--- src/rtl/ram_stream_reader_if.sv ---
// ram_stream_reader_if: RAM read port plus the valid/ready output stream
interface ram_stream_reader_if #(
  parameter int ADDR = 12,
  parameter int DATA = 10
);
  logic [ADDR-1:0] rd_addr;
  logic            rd_en;
  logic [DATA-1:0] rd_data;
  logic [DATA-1:0] out_data;
  logic            out_valid;
  logic            out_ready;
  modport master (
    output rd_addr, rd_en, out_data, out_valid,
    input  rd_data, out_ready
  );
  modport slave (
    input  rd_addr, rd_en, out_data, out_valid,
    output rd_data, out_ready
  );
endinterface

--- src/rtl/ram_stream_reader.sv ---
// ram_stream_reader: bursts words out of a 1-cycle-latency RAM into a valid/ready stream
module ram_stream_reader #(
  parameter int ADDR = 12,
  parameter int DATA = 10
) (
  input  logic                clk,
  input  logic                rst_n,
  input  logic                start,
  input  logic                abort,
  input  logic [ADDR-1:0]     base_addr,
  input  logic [ADDR:0]       length,
  output logic                busy,
  output logic                done,
  ram_stream_reader_if.master bus
);
  typedef enum logic [1:0] {IDLE, RUN, DRAIN} state_t;
  state_t          state, state_nxt;
  logic [ADDR-1:0] base_q;
  logic [ADDR:0]   len_q, issued, issued_nxt;
  logic [DATA-1:0] mem [2];
  logic [1:0]      cnt;
  logic [2:0]      occ;
  logic            rptr, wptr, inflight, push, pop, accept, drain_end;
  assign issued_nxt    = issued + (ADDR+1)'(1);
  assign push          = inflight;
  assign pop           = bus.out_valid & bus.out_ready;
  // Words already held or on their way, after this cycle's pop; keeps the FIFO at <= 2.
  assign occ           = 3'(cnt) + 3'(inflight) - 3'(pop);
  assign accept        = state == IDLE && start && !abort && length != '0;
  assign drain_end     = !inflight && (cnt == 2'd0 || (cnt == 2'd1 && pop));
  assign bus.out_valid = cnt != 2'd0;
  assign bus.out_data  = mem[rptr];
  assign bus.rd_addr   = base_q + issued[ADDR-1:0];
  // State register
  always_ff @(posedge clk)
    state <= !rst_n ? IDLE : state_nxt;
  // Next-state logic; abort wins over every other transition
  always_comb begin
    state_nxt = state;
    case (state)
      IDLE:    state_nxt = accept ? RUN : IDLE;
      RUN:     state_nxt = abort ? IDLE : (bus.rd_en && issued_nxt == len_q) ? DRAIN : RUN;
      DRAIN:   state_nxt = (abort || drain_end) ? IDLE : DRAIN;
      default: state_nxt = IDLE;
    endcase
  end
  // Outputs: reads are issued only in RUN while the credit allows
  always_comb begin
    bus.rd_en = state == RUN && occ < 3'd2 && issued < len_q;
    busy      = state != IDLE;
  end
  // Burst bookkeeping, returned-data capture and the 2-entry FIFO
  always_ff @(posedge clk) begin
    if (!rst_n) begin
      base_q   <= '0;
      len_q    <= '0;
      issued   <= '0;
      inflight <= 1'b0;
      cnt      <= 2'd0;
      rptr     <= 1'b0;
      wptr     <= 1'b0;
      mem[0]   <= '0;
      mem[1]   <= '0;
      done     <= 1'b0;
    end else begin
      if (accept) begin
        base_q <= base_addr;
        len_q  <= length;
        issued <= '0;
      end else if (bus.rd_en) begin
        issued <= issued_nxt;
      end
      inflight <= bus.rd_en && !abort;
      done     <= !abort && ((state == IDLE && start && length == '0) || (state == DRAIN && drain_end));
      if (abort) begin
        cnt  <= 2'd0;
        rptr <= 1'b0;
        wptr <= 1'b0;
      end else begin
        if (push) begin
          mem[wptr] <= bus.rd_data;
          wptr      <= ~wptr;
        end
        if (pop) rptr <= ~rptr;
        cnt <= cnt + 2'(push) - 2'(pop);
      end
    end
  end
endmodule

--- src/flat_wrapper.sv ---
// flat-port wrapper written by rule: the top's interface ports become plain ports
module ram_stream_reader_flat 
#(
  parameter int ADDR = 12,
  parameter int DATA = 10
)
  (clk, rst_n, start, abort, base_addr, length, busy, done, bus_rd_addr, bus_rd_en, bus_out_data, bus_out_valid, bus_rd_data, bus_out_ready);
  ram_stream_reader_if #(.ADDR(ADDR), .DATA(DATA)) bus_i ();
  input  logic clk;
  input  logic rst_n;
  input  logic start;
  input  logic abort;
  input  logic [ADDR-1:0] base_addr;
  input  logic [ADDR:0] length;
  output logic busy;
  output logic done;
  output wire logic [$bits(bus_i.rd_addr)-1:0] bus_rd_addr;
  output wire logic [$bits(bus_i.rd_en)-1:0] bus_rd_en;
  output wire logic [$bits(bus_i.out_data)-1:0] bus_out_data;
  output wire logic [$bits(bus_i.out_valid)-1:0] bus_out_valid;
  input wire logic [$bits(bus_i.rd_data)-1:0] bus_rd_data;
  input wire logic [$bits(bus_i.out_ready)-1:0] bus_out_ready;
  assign bus_rd_addr = bus_i.rd_addr;
  assign bus_rd_en = bus_i.rd_en;
  assign bus_out_data = bus_i.out_data;
  assign bus_out_valid = bus_i.out_valid;
  assign bus_i.rd_data = bus_rd_data;
  assign bus_i.out_ready = bus_out_ready;
  ram_stream_reader #(.ADDR(ADDR), .DATA(DATA)) u_core (.clk(clk), .rst_n(rst_n), .start(start), .abort(abort), .base_addr(base_addr), .length(length), .busy(busy), .done(done), .bus(bus_i));
endmodule
--- config.mk ---
export PLATFORM = ihp-sg13g2
export DESIGN_NAME = ram_stream_reader_flat
export DESIGN_NICKNAME = d
export VERILOG_FILES = /design/src/rtl/ram_stream_reader_if.sv /design/src/rtl/ram_stream_reader.sv /design/src/flat_wrapper.sv
export SDC_FILE = /design/constraint.sdc
export NUM_CORES = 1
export LEC_CHECK = 0
export ABC_CLOCK_PERIOD_IN_PS = 3950
export BUFFER_PORTS_ARGS = -buffer_cell sg13g2_buf_2
export CAP_MARGIN = 20
export CELL_PAD_IN_SITES_DETAIL_PLACEMENT = 1
export CELL_PAD_IN_SITES_GLOBAL_PLACEMENT = 1
export CORE_MARGIN = 20
export CORE_UTILIZATION = 50
export CTS_BUF_LIST = sg13g2_buf_8
export CTS_CLUSTER_DIAMETER = 60
export CTS_CLUSTER_SIZE = 5
export DETAILED_ROUTE_END_ITERATION = 8
export PLACE_DENSITY_LB_ADDON = 0.05
export SYNTH_ARGS = -nofsm -noshare
export SYNTH_HDL_FRONTEND = slang
export SYNTH_SLANG_ARGS = --single-unit
--- constraint.sdc ---
create_clock -name clk -period 3.95 [get_ports clk]
set_clock_uncertainty 0.2 [all_clocks]
set_input_delay 0.5925 -clock clk [delete_from_list [all_inputs] [get_ports clk]]
set_output_delay 0.5925 -clock clk [all_outputs]
set_load 0.03 [all_outputs]
==> metrics.yaml, run 1 <==
status: "finished with violations"
violations: "fanout limit"
slew_headroom: 0.811
synthFlopType: "dfrbpq_1"
crit_chain: "buf_1, inv_1, a22oi_1, a21oi_1, nor4_1, a221oi_1, or4_1, nor3_1, buf_2"
power_density_mw_per_mm2: 175
worstMarginPinSlew_ns: 0.473
hold_violations: 0
power_mw: 1.60
drv_cap: 0
tns_ns: 0
cts_tree: "built"
arrival_ns: 2.04
syn2layout_area_growth_pct: 18.6
drtIter0Drc: 118
cp_slowest_stage_delay_ns: 0.43
io_pins: 66
core_mm2: 0.0150
yosysTopAreaCell: "dfrbpq_1"
worstPathRequired_ns: 3.16
ys_ff_latch: 67
ys_warn_count: 1
yosys.cell_types.count: 32
avgViaCountPerCell: 5.60
synth_area_mm2: 0.00769
fmax_mhz: 353
wire_per_inst_um: 23.6
start_util: 0.514
track_usage: 0.0815
ys_top_cells_by_count: "67 x dfrbpq_1, 66 x nand2_1, 43 x o21ai_1"
portBuffers: 65
crit_type: "reg2out"
num_antenna_cells: 0
dr.pass1.iters: 4
grt_max_degree: 17
drv_slew: 0
cts_root_buf: "buf_8"
h-tree-depth: 4
drc: 0
multi_input_area_mm2: 0.00393
nWellTaps: 0
die_h_um: 164
synth.area.top_cells: "dfrbpq_1 43%, mux2_1 8.3%, nand2_1 6.2%"
cts_buffer_depth: 2
finalInstanceArea_mm2: 0.00913
clock_sinks: 67
final.min_clock_period_ns: 2.84
startpoint_type: "register"
route.vias.total: 3666
synthCells: 501
ant_nets: 0
first_global_vias: 3967
cp_slowest_cell: "nor4_1"
crit_path_end_kind: "output pin"
syn_area_per_cell_um2: 15.4
seqCellArea_mm2: 0.00328
rows: 32
synth-seq-area-share: 0.427
num-fill-cells: 1041
grt-ovfl-total: 0
peakVddDrop_v: 0.00186
grt_pass1_wl_mm: 25.2
numCtsBuffers: 17
rsz0062_at_grt: "false"
netlist.area_leader.share: 0.427
final-setup-viol-count: 0
crit_family: "simple AND/OR/NAND/NOR gates"
wl_mm: 15.5
path_clk_slew_ns: 0.03
gp_congestion: 0.516
path_buf_inv: 3
post-cts-setup-buffers: 0
hpwl_mm: 12.4
insertion_delay_ns: 0.23
cts.hold.buffers_added: 0
fanout_violations: 1
cts_resized: 0
hold_start: "u_core.mem[1][6]"
crit_start: "u_core.issued[2]"
hp-class: "reg2reg"
min_period_over_period: 0.718
worstReg2RegStart: "u_core.issued[2]"
place_area_mm2: 0.00865
dieArea_mm2: 0.0269
drive_above_1_share: 0.128
crit_fanout: 8
synth.most_common_cell: "dfrbpq_1"
die_x_um: 164
p_leak_nw: 340
antenna_found_initial: 0
nNetsFinal: 684
## power by group
part           internal [mW]  switching (mW)
sequential             0.938          0.0122
clock                  0.323           0.210
combinational         0.0532          0.0632
## state kept, by name, summed over array words and instances, names as in the netlist, named ones only
| name | flops |
|---|---|
| u_core.issued | 13 |
| u_core.mem | 20 |
| u_core.rptr | 1 |
| u_core.inflight | 1 |
| u_core.len_q | 13 |
| u_core.done | 1 |
| u_core.wptr | 1 |
| u_core.state | 2 |
| u_core.base_q | 12 |
| u_core.cnt | 2 |
## tightest hold or removal path: stages (launching register included)
cell      delay (ns)
dfrbpq_1        0.18
nand2_1         0.04
o21ai_1         0.05
## through the flow
step,worst slack [ns],hold slack (ns),utilization,std cells
floorplan,1.66,0.0732,-,567
global placement,1.46,0.0873,0.578,625
detailed placement,1.37,0.0939,0.578,625
CTS,1.12,0.104,0.609,655
global route,0.901,0.122,0.609,655
finish,1.11,0.102,0.609,655
## cell families (layout without fill, tap and decap cells)
| kind of cell | after synthesis | count (layout) | share of synthesized area |
|---|---|---|---|
| AO/OA/AOI/OAI | 95 | 95 | 0.125 |
| XOR/XNOR | 40 | 40 | 0.0755 |
| buffers and inverters | 63 | 151 | 0.0618 |
| flip-flops | 67 | 67 | 0.427 |
| multiplexers | 35 | 35 | 0.0825 |
| other | 1 | 67 | 0.000943 |
| AND/OR/NAND/NOR | 200 | 200 | 0.227 |
## worst paths after layout
path              depth (start not counted)               end  slack (ns)
setup / recovery                          9   bus_rd_addr[10]        1.11
hold / removal                            2  u_core.mem[1][6]        0.10
setup reg to reg                          9   u_core.state[1]        1.76
hold reg to reg                           2  u_core.mem[1][6]        0.10
## routing by layer
layer / track usage / wire [um]
Metal2: 0.220 / 9140
Metal3: 0.118 / 6210
Metal4: 0 / 120
Metal5: 0 / 0
## cell usage in the layout (no fill, tap or decap), types with 7 or more instances in the layout
cell type	n
buf_2	65
mux2_1	35
nor3_1	14
buf_8	17
or2_1	7
a21oi_1	26
nand4_1	7
nand3_1	9
inv_1	35
tiehi	67
nand2b_1	15
nor2b_1	11
nor2_1	21
a221oi_1	12
and2_1	28
a22oi_1	7
xnor2_1	26
a21o_1	7
xor2_1	14
buf_1	33
dfrbpq_1	67
nand2_1	66
o21ai_1	43
## final cells by class
type	count	area share
clock buffers	17	0.0439
tie cells	67	0.0533
flip-flops and latches	67	0.360
inverters	23	0.0139
multi-input cells	370	0.431
clock inverters	13	0.00775
repair buffers	98	0.0909
(Power assumes the default switching activity.)
==> inputs of run 2 (changes only) <==
ABC_CLOCK_PERIOD_IN_PS = 2300   (was 3950)
CORE_UTILIZATION = 42   (was 50)
clock period = 2.3 ns   (was 3.95 ns; I/O delays follow)
==> run 2 against run 1 <==
Against the previous run: the flow still finishes with violations (fanout limit); core utilization decreased by 9.1 points; critical endpoint unchanged; routed wire length grew 2.4%; non-clock buffer count is 11 higher; sequential share of layout area is 0.42 points lower; die area increased by 14%; register-to-register slack lost 1.6 ns; setup slack got worse by 0.98 ns; sequential power up 72%; largest cell class unchanged; clock-buffer cell count stayed put; critical path depth up 1; first-iteration DRC count decreased by 14%.
==> metrics.yaml, run 2 (synthesis gave the netlist of run 1 again) <==
drive_above_1_share: 0.143  # +0.0144
track_usage: 0.0715  # -0.00998
hp-class: "in2reg"
whs_ns: 0.0849  # -0.0173 ns
rows: 35  # +9.4%
final_cell_mix: "70 x buf_2, 67 x tiehi, 66 x nand2_1"
final-setup-viol-count: 0  # unchanged
cts_tree: "built"
cts_buffer_depth: 2  # unchanged
syn2layout_area_growth_pct: 20.1
hpwl_mm: 12.4  # +0.23%
die_h_um: 175  # +6.9%
status: "finished with violations"
top_regs: "u_core.mem x20, u_core.issued x13, u_core.len_q x13"
grt-ovfl-total: 0  # unchanged
cts.hold.buffers_added: 0  # unchanged
portBuffers: 65  # unchanged
die_x_um: 175  # +6.9%
nWellTaps: 0  # unchanged
drc: 0  # unchanged
numCtsBuffers: 17  # unchanged
hold_violations: 0  # unchanged
num_antenna_cells: 0  # unchanged
fanout_violations: 1  # unchanged
crit_path_end_kind: "output pin"
nNetsFinal: 695  # +1.6%
fmax_mhz: 462
route.vias.total: 3663  # -0.082%
dieArea_mm2: 0.0307  # +14%
start_util: 0.431  # -0.0825
startpoint_type: "register"
regMostFlops: "u_core.mem"
clock_sinks: 67  # unchanged
cts_root_buf: "buf_8"
wire_per_inst_um: 23.8  # +0.74%
avgViaCountPerCell: 5.50  # -1.7%
use_metal4: 0.00118  # +0.00118
drtIter0Drc: 101  # -14%
slew_headroom: 0.804  # -0.00680
use_metal2: 0.189  # -0.0314
antenna_found_initial: 0  # unchanged
core_mm2: 0.0178  # +19%
final_common_cell: "buf_2"
top_usage_layer: "Metal2"
drv_cap: 0  # unchanged
insertion_delay_ns: 0.23  # about the same
violations: "fanout limit"
min_period_over_period: 0.940
place_area_mm2: 0.00872  # +0.71%
crit_type: "reg2out"
final.min_clock_period_ns: 2.16
arrival_ns: 1.62  # -0.42 ns
grt_util_metal3: 0.106  # -0.0118
worstPathRequired_ns: 1.75  # -1.41 ns
power_density_mw_per_mm2: 298  # +70%
first_global_vias: 3915  # -1.3%
io_pins: 66  # unchanged
drv_slew: 0  # unchanged
finalInstanceArea_mm2: 0.00924  # +1.3%
p_leak_nw: 508  # +50%
grt_max_degree: 17  # unchanged
ant_nets: 0  # unchanged
peakVddDrop_v: 0.00382  # +110%
h-tree-depth: 4  # unchanged
gp_congestion: 0.508  # -1.7%
grt_pass1_wl_mm: 25.2  # +0.14%
dr.pass1.iters: 4  # unchanged
worstMarginPinSlew_ns: 0.490  # +0.0171 ns
wl_mm: 15.9  # +2.4%
largest_register_ffs: 20  # unchanged
path_clk_slew_ns: 0.03  # about the same
crit_fanout: 4  # -4
-- run 2: path summary, 6_finish.rpt --
check	startpoint	end	slack [ns]	depth (start not counted)
max	u_core.base_q[1]	bus_rd_addr[10]	0.14	10
min	bus_rd_data[1]	u_core.mem[1][1]	0.08	3
max reg2reg	u_core.issued[2]	u_core.state[1]	0.17	9
min reg2reg	u_core.mem[1][7]	u_core.mem[1][7]	0.10	2
-- run 2: metal layers --
layer / vias to the layer above / routed length (um)
Metal5: - / 4
Metal1: 2001 / -
Metal4: 2 / 320
Metal2: 1608 / 8970
Metal3: 52 / 6560
-- run 2: layout make-up --
| type | instances | area [um^2] |
|---|---|---|
| clock inverters | 13 | 70.8 |
| clock buffers | 17 | 401 |
| fillers | 1296 | 8600 |
| repair buffers | 109 | 925 |
| inverters | 23 | 129 |
| multi-input cells | 370 | 3950 |
| tie cells | 67 | 486 |
| flip-flops and latches | 67 | 3290 |
-- run 2: stage by stage --
step	util	cells	TNS [ns]	power, mW	setup WS, ns
2_1_floorplan	-	567	0	1.77	0.257
3_3_place_gp	0.488	632	0	1.84	0.197
3_5_place_dp	0.488	632	0	1.85	0.132
4_1_cts	0.516	663	0	2.78	0.000797
5_1_grt	0.518	666	-0.000206	2.85	-0.000206
6_report	0.518	666	0	2.75	0.138
-- run 2: worst max-delay path: stages (launching register included) --
cell	delay (ns)
dfrbpq_1	0.21
a22oi_1	0.09
o21ai_1	0.10
buf_2	0.11
a22oi_1	0.08
a221oi_1	0.16
buf_2	0.13
nor4_1	0.06
or4_1	0.22
nor3_1	0.09
buf_2	0.14
-- run 2: what timing repair did --
| action | 4_1_cts | 5_1_grt |
|---|---|---|
| setup buffers | 1 | 3 |
| setup endpoints to repair | 3 | 4 |
| gates resized for setup | 1 | 5 |
| pin swaps | 1 | 3 |
-- run 2: where the power goes --
group,switching (mW),internal (mW)
registers,0.0196,1.61
clock network,0.363,0.554
logic,0.111,0.0938
total,0.493,2.26
==> inputs of run 3 (changes only) <==
REMOVE_ABC_BUFFERS = 1   (was not set)
==> run 3 against run 2 <==
Against the previous run: the flow still finishes with violations (fanout limit); final cell count is 0.90% higher; power grew 0.16%; non-clock buffer count grew 6; sequential power hardly changed; sequential share of layout area fell by 0.18 points; hold slack got worse by 0.0068 ns; setup slack worse by 0.033 ns; via count is 1.6% higher; fmax down 1.5%; clock power is essentially flat; global-route usage hardly changed; sequential cell count unchanged; largest power group unchanged.
==> metrics.yaml, run 3 (synthesis gave the netlist of run 1 again) <==
syn2layout_area_growth_pct: 21.1
hold_violations: 0  # unchanged
ant_nets: 0  # unchanged
status: "finished with violations"
peakVddDrop_v: 0.00813  # +110%
gp_congestion: 0.527  # +3.9%
fmax_mhz: 456  # -1.5%
wire_per_inst_um: 23.6  # -0.94%
largest_register_ffs: 20  # unchanged
worstMarginPinSlew_ns: 0.438  # -0.0522 ns
fanout_violations: 1  # unchanged
hp-class: "in2reg"
startpoint_type: "register"
grt_max_degree: 17  # unchanged
numCtsBuffers: 17  # unchanged
regMostFlops: "u_core.mem"
hpwl_mm: 12.6  # +1.5%
first_global_vias: 3924  # +0.23%
grt-ovfl-total: 0  # unchanged
crit_top_cell: "buf_2"
wl_mm: 15.8  # about the same
slew_headroom: 0.825  # +0.0208
final-setup-viol-count: 0  # unchanged
rr_worst_depth: 9  # unchanged
worstPathRequired_ns: 1.75  # about the same
reg2reg_slack_ns: 0.29  # +0.12 ns
final_cell_count_no_fill: 672  # +0.90%
clock_sinks: 67  # unchanged
power_density_mw_per_mm2: 296  # -0.62%
route.vias.total: 3723  # +1.6%
cts_buffer_depth: 2  # unchanged
grt_pass1_wl_mm: 25.1  # -0.60%
top_regs: "u_core.mem x20, u_core.issued x13, u_core.len_q x13"
io_pins: 66  # unchanged
power_mw: 2.76  # +0.16%
h-tree-depth: 4  # unchanged
worstReg2RegStart: "u_core.issued[2]"
min_period_over_period: 0.954  # +0.0142
crit_family: "compound AO/OA/AOI/OAI gates"
crit_path_end_kind: "output pin"
final_cell_mix: "71 x buf_2, 67 x tiehi, 66 x nand2_1"
cts_tree: "built"
nWellTaps: 0  # unchanged
cp_slowest_stage_delay_ns: 0.20  # -0.02 ns
num-fill-cells: 1282  # -1.1%
violations: "fanout limit"
drv_cap: 0  # unchanged
dpl.cell_count: 632  # unchanged
cts.hold.buffers_added: 0  # unchanged
use_metal4: 0  # -0.00118
crit_start: "u_core.issued[0]"
dr.pass1.iters: 4  # unchanged
rr_endpoint: "u_core.state[1]"
grt_util_metal3: 0.105  # -0.00113
insertion_delay_ns: 0.23  # about the same
die_h_um: 175  # unchanged
top_usage_layer: "Metal2"
rows: 35  # unchanged
finalInstanceArea_mm2: 0.00932  # +0.79%
place_area_mm2: 0.00873  # +0.12%
drc: 0  # unchanged
critical_path.endpoint: "bus_rd_addr[11]"
crit_type: "reg2out"
drive_above_1_share: 0.153  # +0.0106
drv_slew: 0  # unchanged
final_common_cell: "buf_2"
cp.depth: 11  # +1
tns_ns: 0  # unchanged
portBuffers: 65  # unchanged
arrival_ns: 1.65  # +0.03 ns
crit_fanout: 4  # unchanged
drtIter0Drc: 120  # +19%
cp_slowest_cell: "dfrbpq_2"
core_mm2: 0.0178  # unchanged
antenna_found_initial: 0  # unchanged
dieArea_mm2: 0.0307  # unchanged
cts_root_buf: "buf_8"
path_clk_slew_ns: 0.03  # about the same
nNetsFinal: 701  # +0.86%
num_antenna_cells: 0  # unchanged
die_x_um: 175  # unchanged
avgViaCountPerCell: 5.54  # +0.73%
final.min_clock_period_ns: 2.19  # +0.0327 ns
track_usage: 0.0714  # -0.000128
crit_chain: "a22oi_1, o21ai_1, buf_2, a22oi_1, a221oi_1, buf_2, buf_1, o21ai_1, a21o_1, xnor2_1, buf_2"
start_util: 0.431  # unchanged
use_metal2: 0.191  # +0.00206
p_leak_nw: 504  # -0.70%
path_buf_inv: 4  # +1
run 3: changes by cell type in the layout (fill, tap and decap cells not counted), sizes merged:
cell,before,now
buf,126,132
run 3: final cells by class:
cell class / instances / area (um^2) / share of cell area
clock buffer: 17 / 401 / 0.0430
clock inverter: 13 / 70.8 / 0.00759
inverter: 23 / 131 / 0.0140
multi-input combinational: 370 / 3950 / 0.424
sequential: 67 / 3290 / 0.354
tie: 67 / 486 / 0.0522
timing repair buffer: 115 / 980 / 0.105
run 3: power by group:
group	switching, mW	internal (mW)
Combinational	0.111	0.0960
Clock	0.363	0.554
Sequential	0.0196	1.61
Total	0.494	2.26
run 3: how the worst min path moves through the flow:
stage	endpoint	slack (ns)	start	cells past startpoint
after CTS	u_core.mem[1][3]	0.07	bus_rd_data[3]	3
after global placement	u_core.mem[1][2]	0.09	u_core.mem[1][2]	2
after global routing	u_core.mem[0][2]	0.05	bus_rd_data[2]	3
after floorplan	u_core.done	0.07	u_core.state[0]	1
after detailed placement	u_core.mem[1][1]	0.09	u_core.mem[1][1]	2
final	u_core.mem[0][5]	0.08	bus_rd_data[5]	3
run 3: worst reg2reg max path: cells and delay by family (launching register included):
| kind | cells | stage delay (ns) |
|---|---|---|
| simple gates | 4 | 0.79 |
| flops | 1 | 0.21 |
| buf+inv | 2 | 0.31 |
| compound gates | 2 | 0.23 |
| xor+xnor | 1 | 0.12 |
run 3: repair_timing:
item / CTS / global route
cloned: 0 / 0
gates resized for setup: 0 / 13
pin swaps: 2 / 5
endpoints found under the setup margin: 3 / 3
setup buffers: 3 / 7
run 3: layer usage:
layer   share of wire  routed length (um)
Metal5              0                   0
Metal3           0.41                6540
Metal4         0.0098                 156
Metal2           0.58                9140
run 3: metrics by stage:
step	setup WS [ns]	utilization	hold WS [ns]
after floorplan	0.136	-	0.0732
after global placement	0.255	0.489	0.0888
after detailed placement	0.178	0.489	0.0932
after CTS	0.0116	0.517	0.0677
after global routing	-0.0145	0.522	0.0489
final	0.105	0.522	0.0780
